--- config.mk ---
export PLATFORM = asap7
export DESIGN_NAME = hdr_frame_reader_flat
export DESIGN_NICKNAME = d
export VERILOG_FILES = /design/src/rtl/hdr_frame_reader_if.sv /design/src/rtl/hdr_frame_reader.sv /design/src/flat_wrapper.sv
export SDC_FILE = /design/constraint.sdc
export NUM_CORES = 1
export LEC_CHECK = 0
export BUFFER_PORTS_ARGS = -buffer_cell BUFx4_ASAP7_75t_R
export CORE_MARGIN = 1.5
export CORE_UTILIZATION = 55
export CORNER = TC
export DETAILED_ROUTE_END_ITERATION = 7
export PLACE_DENSITY = 0.75
export SLEW_MARGIN = 5
export SYNTH_ARGS = -nofsm -noshare
export SYNTH_HDL_FRONTEND = slang
export SYNTH_SLANG_ARGS = --single-unit
--- constraint.sdc ---
# times in ps, capacitances in fF
create_clock -name i_clk -period 375 [get_ports i_clk]
set_clock_uncertainty 5 [all_clocks]
set_input_delay 18.75 -clock i_clk [delete_from_list [all_inputs] [get_ports i_clk]]
set_output_delay 18.75 -clock i_clk [all_outputs]
set_load 2 [all_outputs]
--- src/rtl/hdr_frame_reader_if.sv ---
// Signal bundle between the frame reader, the SDRAM read port and the display pixel port.
// slave is the reader's view; master is the view of whatever drives it.
interface hdr_frame_reader_if;
    logic         frame_start;
    logic         hdr_last_frame;
    logic         ram_busy;
    logic         rd_req;
    logic [24:0]  rd_address;
    logic         rd_valid;
    logic [127:0] rd_data;
    logic         pix_req;
    logic         pix_valid;
    logic [15:0]  pixel_data;
    logic         frame_done;
    logic         underflow;

    modport slave (
        input  frame_start,
        input  hdr_last_frame,
        input  ram_busy,
        input  rd_valid,
        input  rd_data,
        input  pix_req,
        output rd_req,
        output rd_address,
        output pix_valid,
        output pixel_data,
        output frame_done,
        output underflow
    );

    modport master (
        output frame_start,
        output hdr_last_frame,
        output ram_busy,
        output rd_valid,
        output rd_data,
        output pix_req,
        input  rd_req,
        input  rd_address,
        input  pix_valid,
        input  pixel_data,
        input  frame_done,
        input  underflow
    );
endinterface

--- src/rtl/hdr_frame_reader.sv ---
// Reads the double-buffered RGB565 frame the tone mapper is not writing, 8 pixels per
// 128-bit SDRAM word, and serves one byte-swapped pixel per display request.
module hdr_frame_reader #(
    parameter logic [24:0] BASE_ADDR   = 25'hE1000,
    parameter int unsigned FRAME_WORDS = 38400,
    parameter int unsigned ADDR_STEP   = 4,
    parameter int unsigned FIFO_DEPTH  = 4
) (
    input  logic             i_clk,
    input  logic             i_rst_n,
    hdr_frame_reader_if.slave bus
);
    localparam int unsigned PTR_W = $clog2(FIFO_DEPTH);
    localparam int unsigned CNT_W = $clog2(FIFO_DEPTH + 1);
    localparam logic [24:0] BUF1_ADDR = BASE_ADDR + 25'(FRAME_WORDS * ADDR_STEP);
    localparam logic [18:0] LAST_PIX  = 19'(FRAME_WORDS * 8 - 1);
    localparam logic [15:0] WORDS_END = 16'(FRAME_WORDS);
    // One slot is kept free for the single outstanding read.
    localparam logic [CNT_W-1:0] ISSUE_MAX = CNT_W'(FIFO_DEPTH - 2);

    typedef enum logic [1:0] {StIdle, StFill, StWait, StDone} state_e;

    state_e             r_state;
    state_e             w_state_next;
    logic [24:0]        r_base;
    logic [15:0]        r_words_req;
    logic [18:0]        r_pix_idx;
    logic               r_stale;
    logic [127:0]       r_mem [FIFO_DEPTH];
    logic [PTR_W-1:0]   r_wr_ptr;
    logic [PTR_W-1:0]   r_rd_ptr;
    logic [CNT_W-1:0]   r_count;
    logic               r_pix_valid;
    logic [15:0]        r_pixel_data;
    logic               r_frame_done;
    logic               r_underflow;

    logic               w_fifo_empty;
    logic               w_in_fetch;
    logic               w_issue;
    logic               w_push;
    logic               w_serve;
    logic               w_starve;
    logic               w_pop;
    logic               w_last;
    logic [24:0]        w_rd_addr;
    logic [127:0]       w_head;
    logic [15:0]        w_pixel;

    assign w_fifo_empty = (r_count == '0);
    assign w_in_fetch   = (r_state == StFill) || (r_state == StWait);

    // A read still in flight from an aborted frame blocks new requests until it returns.
    assign w_issue = (r_state == StFill) && !bus.ram_busy && !r_stale &&
                     (r_count <= ISSUE_MAX) && !bus.frame_start;
    assign w_push  = bus.rd_valid && (r_state == StWait) && !r_stale && !bus.frame_start;

    assign w_serve  = bus.pix_req && !bus.frame_start && (r_state != StIdle) && !w_fifo_empty;
    assign w_starve = bus.pix_req && !bus.frame_start && w_in_fetch && w_fifo_empty;
    assign w_pop    = w_serve && (r_pix_idx[2:0] == 3'd7);
    assign w_last   = w_serve && (r_pix_idx == LAST_PIX);

    assign w_rd_addr = r_base + 25'(r_words_req) * 25'(ADDR_STEP);

    // Each 16-bit lane is stored little-endian; swap bytes to get {R,G,B}.
    assign w_head  = r_mem[r_rd_ptr];
    assign w_pixel = {w_head[{r_pix_idx[2:0], 4'd0} +: 8], w_head[{r_pix_idx[2:0], 4'd8} +: 8]};

    always_comb begin
        w_state_next = r_state;
        case (r_state)
            StIdle: w_state_next = StIdle;
            StFill: if (w_issue) w_state_next = StWait;
            StWait: begin
                if (bus.rd_valid) begin
                    w_state_next = (r_words_req == WORDS_END) ? StDone : StFill;
                end
            end
            StDone: w_state_next = StDone;
            default: w_state_next = StIdle;
        endcase
        if (w_last) w_state_next = StIdle;
        if (bus.frame_start) w_state_next = StFill;
    end

    always_ff @(posedge i_clk) begin
        if (!i_rst_n) begin
            r_state      <= StIdle;
            r_base       <= BASE_ADDR;
            r_words_req  <= '0;
            r_pix_idx    <= '0;
            r_stale      <= 1'b0;
            r_wr_ptr     <= '0;
            r_rd_ptr     <= '0;
            r_count      <= '0;
            r_pix_valid  <= 1'b0;
            r_pixel_data <= '0;
            r_frame_done <= 1'b0;
            r_underflow  <= 1'b0;
        end else begin
            r_state <= w_state_next;
            r_stale <= (r_stale || (bus.frame_start && (r_state == StWait))) && !bus.rd_valid;
            if (bus.frame_start) begin
                r_base      <= bus.hdr_last_frame ? BASE_ADDR : BUF1_ADDR;
                r_words_req <= '0;
                r_pix_idx   <= '0;
                r_wr_ptr    <= '0;
                r_rd_ptr    <= '0;
                r_count     <= '0;
            end else begin
                if (w_issue) r_words_req <= r_words_req + 16'd1;
                if (w_serve) r_pix_idx <= r_pix_idx + 19'd1;
                if (w_push)  r_wr_ptr <= r_wr_ptr + PTR_W'(1);
                if (w_pop)   r_rd_ptr <= r_rd_ptr + PTR_W'(1);
                case ({w_push, w_pop})
                    2'b10:   r_count <= r_count + CNT_W'(1);
                    2'b01:   r_count <= r_count - CNT_W'(1);
                    default: r_count <= r_count;
                endcase
            end
            r_pix_valid  <= bus.pix_req;
            r_pixel_data <= w_serve ? w_pixel : 16'h0000;
            r_frame_done <= w_last;
            if (w_starve) r_underflow <= 1'b1;
        end
    end

    always_ff @(posedge i_clk) begin
        if (w_push) r_mem[r_wr_ptr] <= bus.rd_data;
    end

    assign bus.rd_req     = w_issue;
    assign bus.rd_address = w_rd_addr;
    assign bus.pix_valid  = r_pix_valid;
    assign bus.pixel_data = r_pixel_data;
    assign bus.frame_done = r_frame_done;
    assign bus.underflow  = r_underflow;
endmodule
--- src/flat_wrapper.sv ---
// flat-port wrapper written by rule: the top's interface ports become plain ports
module hdr_frame_reader_flat 
#(
    parameter logic [24:0] BASE_ADDR   = 25'hE1000,
    parameter int unsigned FRAME_WORDS = 38400,
    parameter int unsigned ADDR_STEP   = 4,
    parameter int unsigned FIFO_DEPTH  = 4
)
  (i_clk, i_rst_n, bus_frame_start, bus_hdr_last_frame, bus_ram_busy, bus_rd_valid, bus_rd_data, bus_pix_req, bus_rd_req, bus_rd_address, bus_pix_valid, bus_pixel_data, bus_frame_done, bus_underflow);
  hdr_frame_reader_if bus_i ();
  input  logic i_clk;
  input  logic i_rst_n;
  input wire logic [$bits(bus_i.frame_start)-1:0] bus_frame_start;
  input wire logic [$bits(bus_i.hdr_last_frame)-1:0] bus_hdr_last_frame;
  input wire logic [$bits(bus_i.ram_busy)-1:0] bus_ram_busy;
  input wire logic [$bits(bus_i.rd_valid)-1:0] bus_rd_valid;
  input wire logic [$bits(bus_i.rd_data)-1:0] bus_rd_data;
  input wire logic [$bits(bus_i.pix_req)-1:0] bus_pix_req;
  output wire logic [$bits(bus_i.rd_req)-1:0] bus_rd_req;
  output wire logic [$bits(bus_i.rd_address)-1:0] bus_rd_address;
  output wire logic [$bits(bus_i.pix_valid)-1:0] bus_pix_valid;
  output wire logic [$bits(bus_i.pixel_data)-1:0] bus_pixel_data;
  output wire logic [$bits(bus_i.frame_done)-1:0] bus_frame_done;
  output wire logic [$bits(bus_i.underflow)-1:0] bus_underflow;
  assign bus_i.frame_start = bus_frame_start;
  assign bus_i.hdr_last_frame = bus_hdr_last_frame;
  assign bus_i.ram_busy = bus_ram_busy;
  assign bus_i.rd_valid = bus_rd_valid;
  assign bus_i.rd_data = bus_rd_data;
  assign bus_i.pix_req = bus_pix_req;
  assign bus_rd_req = bus_i.rd_req;
  assign bus_rd_address = bus_i.rd_address;
  assign bus_pix_valid = bus_i.pix_valid;
  assign bus_pixel_data = bus_i.pixel_data;
  assign bus_frame_done = bus_i.frame_done;
  assign bus_underflow = bus_i.underflow;
  hdr_frame_reader #(.BASE_ADDR(BASE_ADDR), .FRAME_WORDS(FRAME_WORDS), .ADDR_STEP(ADDR_STEP), .FIFO_DEPTH(FIFO_DEPTH)) u_core (.i_clk(i_clk), .i_rst_n(i_rst_n), .bus(bus_i));
endmodule
==> results.md, run 1 <==
* Detailed-routing wirelength on M2 at about 3200 um
* Pleak at around 480 nW
* Grt total ovfl at 0
* Hold crit path type: in2reg
* Worst setup EP type: output port
* RSZ-0062 raised after global routing: true
* Largest net degree at the start of global routing at about 130
* Relative slew slack at 0.228
* Global-route wire length before repair at approximately 14000 um
* Clk buf depth at 3
* M4 wire length at just over 900 um
* CTS buffer count at 31
* Synthesized cell area at 384 sq um
* Switching pwr at approximately 850 uW
* Overall Power at 3.79 mW
* Top Ports at 180
* Die Area at around 870 sq um
* Share of power burned in registers at 0.519
* GPL Wtd Cong at 0.586
* DR vias/cell at 7.35
* Largest vdd supply drop at a little under 6 mV
* Hold depth at 6
* Core ar. at slightly below 700 sq um
* Pwr Density at between 8000 and 9000 mW/mm^2
* Library cells used by synthesis at 39
* Xor/xnor share of the synthesized area at 0.0117
* Post-route ant nets at 0
* Final wirelength at around 8900 um
* Status: finished, violations left
* Final Non-Filler Cells at a little under 4000
* Achievable Freq at 2500 MHz
* Fin crit period at approximately 400 ps
* Worst Reg-to-Reg Cells at 6
* Clk pin slew, worst setup/hold paths at between 20 and 25 ps
* Ys async rst share at 0
* Synth Register Bits at 580
* CTS tree: done
* Main combinational cell family by area after synthesis: compound AO/OA/AOI/OAI gates
* CP Launch Type: flop
* Final worst-path cycle share at 1.07
* Cells after Synth at 2950
* Adder-cell share of the synthesized area at 0.000874
* Area of the multi-input gates at approximately 190 sq um
* Internal at a little under 3 mW
* Post-synth top flop: DFFHQNx1
* Post-Place Cell Area at 399 sq um
* CP Class: reg2out
* Die H at approximately 29 um
* Post-synthesis compound-gate area fraction at 0.244
* Arrival @ worst endpoint at about 380 ps
* Remaining DRCs at 0
* Vias at around 28000
* Rows at 97
* Number of DRC markers in iteration 0 at ~760
* Dpl hpwl at 5740 um
* Worst R2R Setup Slack at -13 ps
* Synthesis-to-finish area growth at 19.7%
* Max_cap viols at 0
* Inst Count DP at roughly 3200
* Setup ws final at -25.6 ps
* Insertion delay to the later sink of the worst-skew pair at approximately 110 ps
* Vias in the first global route at 26500
* Global-route total usage across every layer at 0.120
* Switching Fraction at 0.225
* Pins Over Slew Limit at 0
* Fraction of the mapped netlist area in simple logic gates at 0.228
* Routed wl M3 at between 4000 and 5000 um
* # setup viols final at 14
* Clock root cell: BUFx8
* Fin area at around 460 sq um
* # port buffers at ~170
* Total iterations of the first detailed-routing run at 4
* Critical path fanouts, max at 3
* Net count, final at approximately 3700
* Fin Hold WS at 7.16 ps
* Clk pwr share at 0.374
* Register area at about 170 sq um
* Die width at ~29 um
* Seq/Total Area, Yosys at 0.441
* Fill cells at between 3000 and 4000
* Worst Max-Slew Pin Slew at ~250 ps
* Initial core utilization at 0.556
* Share of layout cells above drive strength 1 at 0.390
* Syn_area_per_cell at around 0.13 sq um
* Gate power share at 0.107
* Final Hold Fails at 0
* Synth warnings at 1
* Critical Path RT at between 300 and 400 ps
* # diodes at 0
* Violated checks: setup timing
* Drt wl/cell at between 2 and 2.5 um
* H-Tree Depth at 1
* Clk sinks at a little under 600
==> power by group through the flow <==
stage               sequential, mW  clock (mW)  combinational [mW]
floorplan                     2.03           0               0.205
global placement              2.03           0               0.292
detailed placement            2.03           0               0.295
CTS                           1.97        1.42               0.401
global route                  1.96        1.47               0.422
finish                        1.96        1.42               0.405
==> state kept, by name, indices dropped and copies added (netlist names), named ones only <==
signal / count
u_core.bus.frame_done: 1
u_core.bus.pix_valid: 1
u_core.bus.pixel_data: 16
u_core.bus.underflow: 1
u_core.r_base: 2
u_core.r_count: 3
u_core.r_mem: 512
u_core.r_pix_idx: 19
u_core.r_rd_ptr: 2
u_core.r_stale: 1
u_core.r_state: 2
u_core.r_words_req: 16
u_core.r_wr_ptr: 2
==> routing by layer <==
metal	share of wire	vias to the layer above	track usage
M7	0	-	0
M6	0	0	0
M4	0.10	201	0.0221
M3	0.50	1771	0.255
M5	0.037	0	0.0289
M2	0.36	15300	0.277
M1	-	11200	-
==> cell families after synthesis <==
kind of cell,after synthesis
and+or+nand+nor,981
AOI/OAI and AO/OA,919
DFF,580
buffers and inverters,439
xor gates and xnor gates,28
adders and majority gates,2
other,1
==> critical path, stage by stage (launching register included) <==
cell and delay (ps):
DFFHQNx1 58, NOR2x1 20, FAx1 28, OA21x2 33, OA21x2 25, OR2x2 26
AO21x1 26, XOR2x2 36, BUFx6f 16
==> synth_stat cells, types with 2 or more instances <==
library cell,instances,area [sq um]
AND2x2,98,8.57
AND3x1,43,3.76
AND4x1,21,2.14
AND5x1,4,0.467
AO21x1,492,43.0
AO221x1,31,4.52
AO32x1,2,0.233
AOI21x1,2,0.233
AOI221x1,14,2.86
AOI22x1,16,2.33
BUFx2,201,14.7
BUFx3,16,1.40
BUFx6f,28,4.08
DFFHQNx1,580,169
INVx1,193,8.44
NAND2x1,270,23.6
NOR2x1,398,34.8
NOR3x1,2,0.321
OA211x2,162,18.9
OA21x2,138,14.1
OAI21x1,57,6.65
OR2x2,52,4.55
OR3x1,48,4.20
OR4x1,30,3.06
OR5x1,12,1.40
XNOR2x2,15,2.41
XOR2x2,13,2.08
==> through the flow <==
stage	utilization	setup slack (ps)	TNS (ps)
5_1_grt	0.665	-41.2	-267
6_report	0.665	-25.6	-160
4_1_cts	0.663	-34.3	-156
3_5_place_dp	0.578	18.7	0
3_3_place_gp	0.578	18.7	0
2_1_floorplan	-	58.7	0
==> cell type report <==
class                           count  area share
Multi-Input combinational cell   1930       0.406
Sequential cell                   580       0.368
Timing Repair Buffer              860       0.160
Clock buffer                       47      0.0286
Inverter                          194      0.0187
Tap cell                          243      0.0154
Clock inverter                     10     0.00283
Tie cell                            5    0.000476
==> worst paths after layout <==
check                               to             startpoint
min                u_core.r_mem[1][23]        bus_rd_data[23]
max                 bus_rd_address[20]  u_core.r_words_req[9]
max reg2reg  u_core.bus.pixel_data[13]                   flop
min reg2reg                       flop     u_core.r_rd_ptr[1]
==> cells in the final DEF (no fill, tap or decap), types with 3 or more instances in the layout <==
cell type / instances
NOR2x2: 3
AOI221x1: 14
BUFx4: 167
AND3x2: 3
NAND2x1: 270
AND4x1: 21
NOR2x1: 395
BUFx16f: 28
INVx2: 5
OR3x1: 48
AND2x2: 95
AND5x1: 3
INVx3: 5
OA21x2: 138
XOR2x2: 13
TIELOx1: 5
AND3x1: 41
OA211x2: 162
OR4x1: 30
OR2x2: 52
BUFx2: 602
AOI22x1: 16
AO21x1: 492
AND2x4: 3
BUFx24: 9
BUFx3: 48
BUFx4f: 8
BUFx8: 3
OAI21x1: 57
XNOR2x2: 15
DFFHQNx1: 578
BUFx6f: 29
AO221x1: 31
INVx1: 188
BUFx10: 13
OR5x1: 12
==> timing repair <==
action | in CTS | in global routing
pin swaps | 6 | 3
hold endpoints to repair | 524 | 1
setup endpoints to repair | 6 | 157
hold buffers | 600 | 1
gates resized for setup | 9 | 14
setup buffers | 4 | 7
Note: power is estimated with default switching activity, not from simulation.
==> run 2: changes to the inputs <==
- REMOVE_ABC_BUFFERS: default -> 1
==> results.md, run 2 (synthesized netlist as in run 1, its figures left out) <==
* Status: finished, violations left
* Violated checks: setup timing
* Worst Max-Slew Pin Slew at roughly 230 ps
* # diodes at 0
* Largest net degree at the start of global routing at just over 100
* Die H at around 29 um
* Worst stage delay on the critical path at 59 ps
* Remaining DRCs at 0
* Grt total ovfl at 0
* Timing endpoint of the critical path: bus_rd_address[20]
* Worst setup EP type: output port
* DR vias/cell at ~7.3
* Die width at between 20 and 30 um
* Pins Over Slew Limit at 0
* Global-route total usage across every layer at 0.117
* Clk buf depth at 3
* Vias in the first global route at around 27000
* Top Ports at between 150 and 200
* # port buffers at between 150 and 200
* Worst path depth at 8
* Critical path fanouts, max at 4
* Critical Path RT at about 350 ps
* CP Class: reg2out
* Clk pin slew, worst setup/hold paths at approximately 21 ps
* Biggest regs: u_core.r_mem (512), u_core.r_pix_idx (19)
* Fin area at between 400 and 500 sq um
* Rows at 97
* Largest register by flop count: u_core.r_mem
* Launch point of the worst path: u_core.r_words_req[9]
* Crit-path leading delay family: compound AO/OA/AOI/OAI gates
* CTS buffer count at 31
* Global-route wire length before repair at around 14000 um
* Clock root cell: BUFx8
* Clk sinks at 580
* Largest register FFs at around 510
* RSZ-0062 raised after global routing: true
* Dpl hpwl at roughly 5200 um
* CP Launch Type: flop
* CP dominant cell by count: OA21x2
* Overall Power at 3.71 mW
* Insertion delay to the later sink of the worst-skew pair at roughly 110 ps
* Die Area at between 800 and 900 sq um
* Synthesis-to-finish area growth at 20.4%
* Drt wl/cell at ~2.2 um
* CP bufs+invs at 1
* Share of layout cells above drive strength 1 at 0.400
* Final worst-path cycle share at 1.09
* GPL Wtd Cong at ~0.57
* Final wirelength at between 8000 and 9000 um
* Critical path's slowest cell: DFFHQNx1
* Hold crit path type: in2reg
* Fin crit period at 409 ps
* Vias at 28900
* Commonest non-fill, non-tap cell in the layout: BUFx2
* Pre-CTS WS at around 28 ps
* Max_cap viols at 0
* H-Tree Depth at 1
* Fin Hold WS at between 3 and 4 ps
* Post-Place Cell Area at approximately 400 sq um
* Arrival @ worst endpoint at 385 ps
* Largest vdd supply drop at ~5.1 mV
* TNS Setup at -236 ps
* Final Hold Fails at 0
* Worst Reg-to-Reg Cells at 6
* Total iterations of the first detailed-routing run at 4
* Pleak at ~480 nW
* Pwr Density at approximately 8000 mW/mm^2
* Net count, final at approximately 3800
* Relative slew slack at 0.285
* Setup ws final at -33.8 ps
* # setup viols final at 19
* Achievable Freq at 2450 MHz
* Core ar. at a little under 700 sq um
* Sequence of cells on the critical path: NOR2x1 -> FAx1 -> OA21x2 -> OA21x2 -> OR2x2 -> AO21x1 -> XOR2x2 -> BUFx6f
* Post-route ant nets at 0
* Worst r2r src: u_core.r_state[0]
* CTS tree: done
* Number of DRC markers in iteration 0 at about 650
* Worst R2R Setup Slack at -12 ps
* Most frequent cells in the layout: BUFx2 (673), DFFHQNx1 (577), AO21x1 (492), NOR2x1 (398), NAND2x1 (270)
* Initial core utilization at 0.556
* R2R Path End: u_core.r_mem[1][22]
## run 2: cell count changes in the layout (fill, tap and decap cells not counted), moves of 3 or more
cell | previous run | this run
AND2x2 | 95 | 98
AND2x4 | 3 | 0
BUFx2 | 602 | 673
BUFx24 | 9 | 5
BUFx4f | 8 | 11
INVx2 | 5 | 2
NOR2x1 | 395 | 398
NOR2x2 | 3 | 0
## run 2: how the worst min path moves through the flow
stage,start,end,cells after the start
4_1_cts,bus_rd_data[118],u_core.r_mem[3][118],2
2_1_floorplan,i_rst_n,u_core.r_base[19],1
3_3_place_gp,i_rst_n,u_core.r_base[19],2
3_5_place_dp,i_rst_n,u_core.r_base[19],2
5_1_grt,bus_ram_busy,u_core.r_words_req[12],5
6_report,bus_ram_busy,u_core.r_words_req[12],5
## run 2: timing repair
item | in CTS | in global routing
setup buffers | 5 | 1
resized for setup | 8 | 4
setup endpoints to repair | 6 | 28
endpoints found under the hold margin | 525 | 12
pin swaps | 4 | 3
hold buffers | 655 | 15
## run 2: final cells by class
| cell class | instances | area, sq um |
|---|---|---|
| Sequential cell | 580 | 169 |
| Multi-Input combinational cell | 1930 | 186 |
| Tie cell | 5 | 0.219 |
| Clock inverter | 5 | 0.467 |
| Clock buffer | 50 | 12.6 |
| Fill cell | 3219 | 228 |
| Tap cell | 243 | 7.09 |
| Inverter | 194 | 8.59 |
| Timing Repair Buffer | 928 | 77.7 |
## run 2: layer usage
layer,vias to the layer above,part of all wire,routed length [um],track usage
M1,11300,-,-,-
M2,15700,0.38,3270,0.280
M3,1668,0.50,4360,0.251
M4,179,0.098,847,0.0167
M5,0,0.025,214,0.0183
M6,0,0,0,0
M7,-,0,0,0
## run 2: where the power goes
part | switching (mW) | leakage (nW) | internal, mW
combinational | 0.138 | 340 | 0.263
sequential | 0.0454 | 124 | 1.92
clock | 0.634 | 19.9 | 0.705
## run 2: worst reg2reg max path, stage by stage, from the launching register on
cell and delay (ps):
DFFHQNx1 79, AND5x2 60, AND3x1 47, BUFx24 36
NOR2x1 102, AO21x1 28, BUFx2 20
## run 2: per-stage QoR
step	utilization	std cells
floorplan	-	2709
global placement	0.578	3204
detailed placement	0.578	3204
CTS	0.667	3919
global route	0.669	3935
finish	0.669	3935
==> run 3: changes to the inputs <==
- CORE_UTILIZATION: 55 -> 51
- PLACE_DENSITY: 0.75 -> 0.71
- SETUP_SLACK_MARGIN: default -> 20.0
==> results.md, run 3 (synthesized netlist as in run 1, its figures left out) <==
* CP Class: reg2out
* Insertion delay to the later sink of the worst-skew pair at 105 ps
* Initial core utilization at 0.514
* Largest net degree at the start of global routing at ~120
* Status: finished, violations left
* Fin area at approximately 460 sq um
* Synthesis-to-finish area growth at 18.8%
* Hold depth at 6
* # setup viols final at 5
* Violated checks: setup timing
* Worst Reg-to-Reg Cells at 6
* GPL Wtd Cong at 0.558
* Arrival @ worst endpoint at around 380 ps
* Net count, final at approximately 3700
* Detailed-routing wirelength on M2 at about 3300 um
* Core ar. at ~750 sq um
* Biggest regs: u_core.r_mem (512), u_core.r_pix_idx (19)
* Max layer used: M5
* Area of the multi-input gates at 186 sq um
* Achievable Freq at between 2000 and 2500 MHz
* Die Area at 926 sq um
* CTS tree: done
* Post-route ant nets at 0
* Die width at slightly above 30 um
* Worst Max-Slew Pin Slew at approximately 160 ps
* Final Hold Fails at 0
* Number of DRC markers in iteration 0 at approximately 650
* Largest register by flop count: u_core.r_mem
* Clock root cell: BUFx8
* Global-route total usage across every layer at 0.108
* Critical Path RT at ~350 ps
* Worst setup EP type: output port
* Largest vdd supply drop at about 6.7 mV
* Final Util at 0.610
* Vias at between 20000 and 30000
* Most frequent cells in the layout: DFFHQNx1 (576), BUFx2 (569), AO21x1 (492), NOR2x1 (397), NAND2x1 (270)
* H-Tree Depth at 1
* Pins Over Slew Limit at 0
* Fill cells at around 3600
* Worst R2R Setup Slack at between 15 and 20 ps
* Routed wl M3 at around 4400 um
* Pwr Density at between 8000 and 9000 mW/mm^2
* Vias in the first global route at 26400
* Critical path fanouts, max at 3
* Fin crit period at about 400 ps
* Grt total ovfl at 0
* Pleak at roughly 480 nW
* Share of layout cells above drive strength 1 at 0.383
* Clk pin slew, worst setup/hold paths at 18 ps
* # diodes at 0
* CP Launch Type: flop
* DR vias/cell at approximately 7.3
* Largest register FFs at 512
* Min-Delay Startpoint: bus_rd_data[67]
* Hold crit path type: in2reg
* Setup ws final at -25.1 ps
* Clk buf depth at 3
* Hold Path Sink: u_core.r_mem[1][67]
* Pre-CTS WS at between 20 and 25 ps
* Rows at approximately 100
* Remaining DRCs at 0
* Total iterations of the first detailed-routing run at 4
* Die H at about 30 um
* Relative slew slack at 0.500
* Max_cap viols at 0
* R2R Path End: u_core.bus.pixel_data[5]
* Commonest non-fill, non-tap cell in the layout: DFFHQNx1
* Final wirelength at ~8600 um
* Drt wl/cell at between 2 and 2.5 um
* Final worst-path cycle share at 1.07
* Top Ports at between 150 and 200
* CTS buffer count at 31
* RSZ-0062 raised after global routing: true
* Dpl hpwl at between 5000 and 6000 um
* Post-Place Cell Area at approximately 400 sq um
* Global-route wire length before repair at ~13000 um
* M4 wire length at ~700 um
* Register area at 169 sq um
* # port buffers at 174
* Clk sinks at 580
* Launch point of the worst path: u_core.r_base[14]
## run 3: changes by cell type in the layout (fill, tap and decap cells not counted), sizes merged
cell,before,now
INV,199,195
BUF,978,870
CKINVDC,0,1
## run 3: through the flow
stage / power (mW) / cells / hold slack, ps / TNS [ps]
2_1_floorplan: 2.23 / 2709 / 9.83 / -438887
3_3_place_gp: 2.31 / 3207 / 38.8 / 0
3_5_place_dp: 2.31 / 3207 / 38.8 / 0
4_1_cts: 3.69 / 3830 / 1.56 / -127
5_1_grt: 3.76 / 3834 / 3.51 / -193
6_report: 3.69 / 3834 / 9.24 / -93.5
## run 3: critical path, cell delays in order (launching register included)
cell	delay, ps
DFFHQNx1	59
NOR2x1	21
FAx1	29
OA21x2	33
OA21x2	25
OR2x2	27
AO21x1	26
XOR2x2	36
BUFx6f	17
## run 3: how the worst max path moves through the flow
stage                                      to  slack, ps  cells after the start
floorplan            u_core.bus.pixel_data[3]      -1404                      5
global placement    u_core.bus.pixel_data[13]         29                      6
detailed placement  u_core.bus.pixel_data[13]         25                      6
CTS                        bus_rd_address[20]        -32                      8
global route               bus_rd_address[20]        -41                      8
finish                     bus_rd_address[20]        -25                      8
## run 3: cell type report
| type | instances | share of cell area |
|---|---|---|
| tie cells | 5 | 0.000480 |
| clock inverters | 2 | 0.00106 |
| repair buffers | 815 | 0.155 |
| flip-flops and latches | 580 | 0.371 |
| well taps | 253 | 0.0162 |
| inverters | 194 | 0.0189 |
| clock buffers | 55 | 0.0282 |
| multi-input cells | 1930 | 0.409 |
## run 3: where the power goes
part           switching, mW  internal [mW]  leakage (nW)
sequential            0.0452           1.92           125
combinational          0.132          0.250           331
clock                  0.631          0.706          19.8
## run 3: per-layer routing
metal,global-route usage,up-vias
M7,0,-
M6,0,0
M5,0.0178,0
M4,0.0141,157
M3,0.239,1390
M2,0.252,15500
M1,-,11100
## run 3: what timing repair did
action,CTS,global route
gates resized for setup,15,12
setup endpoints to repair,8,317
pin swaps,7,9
hold buffers,560,0
cloned,0,1
endpoints found under the hold margin,528,0
setup buffers,6,3
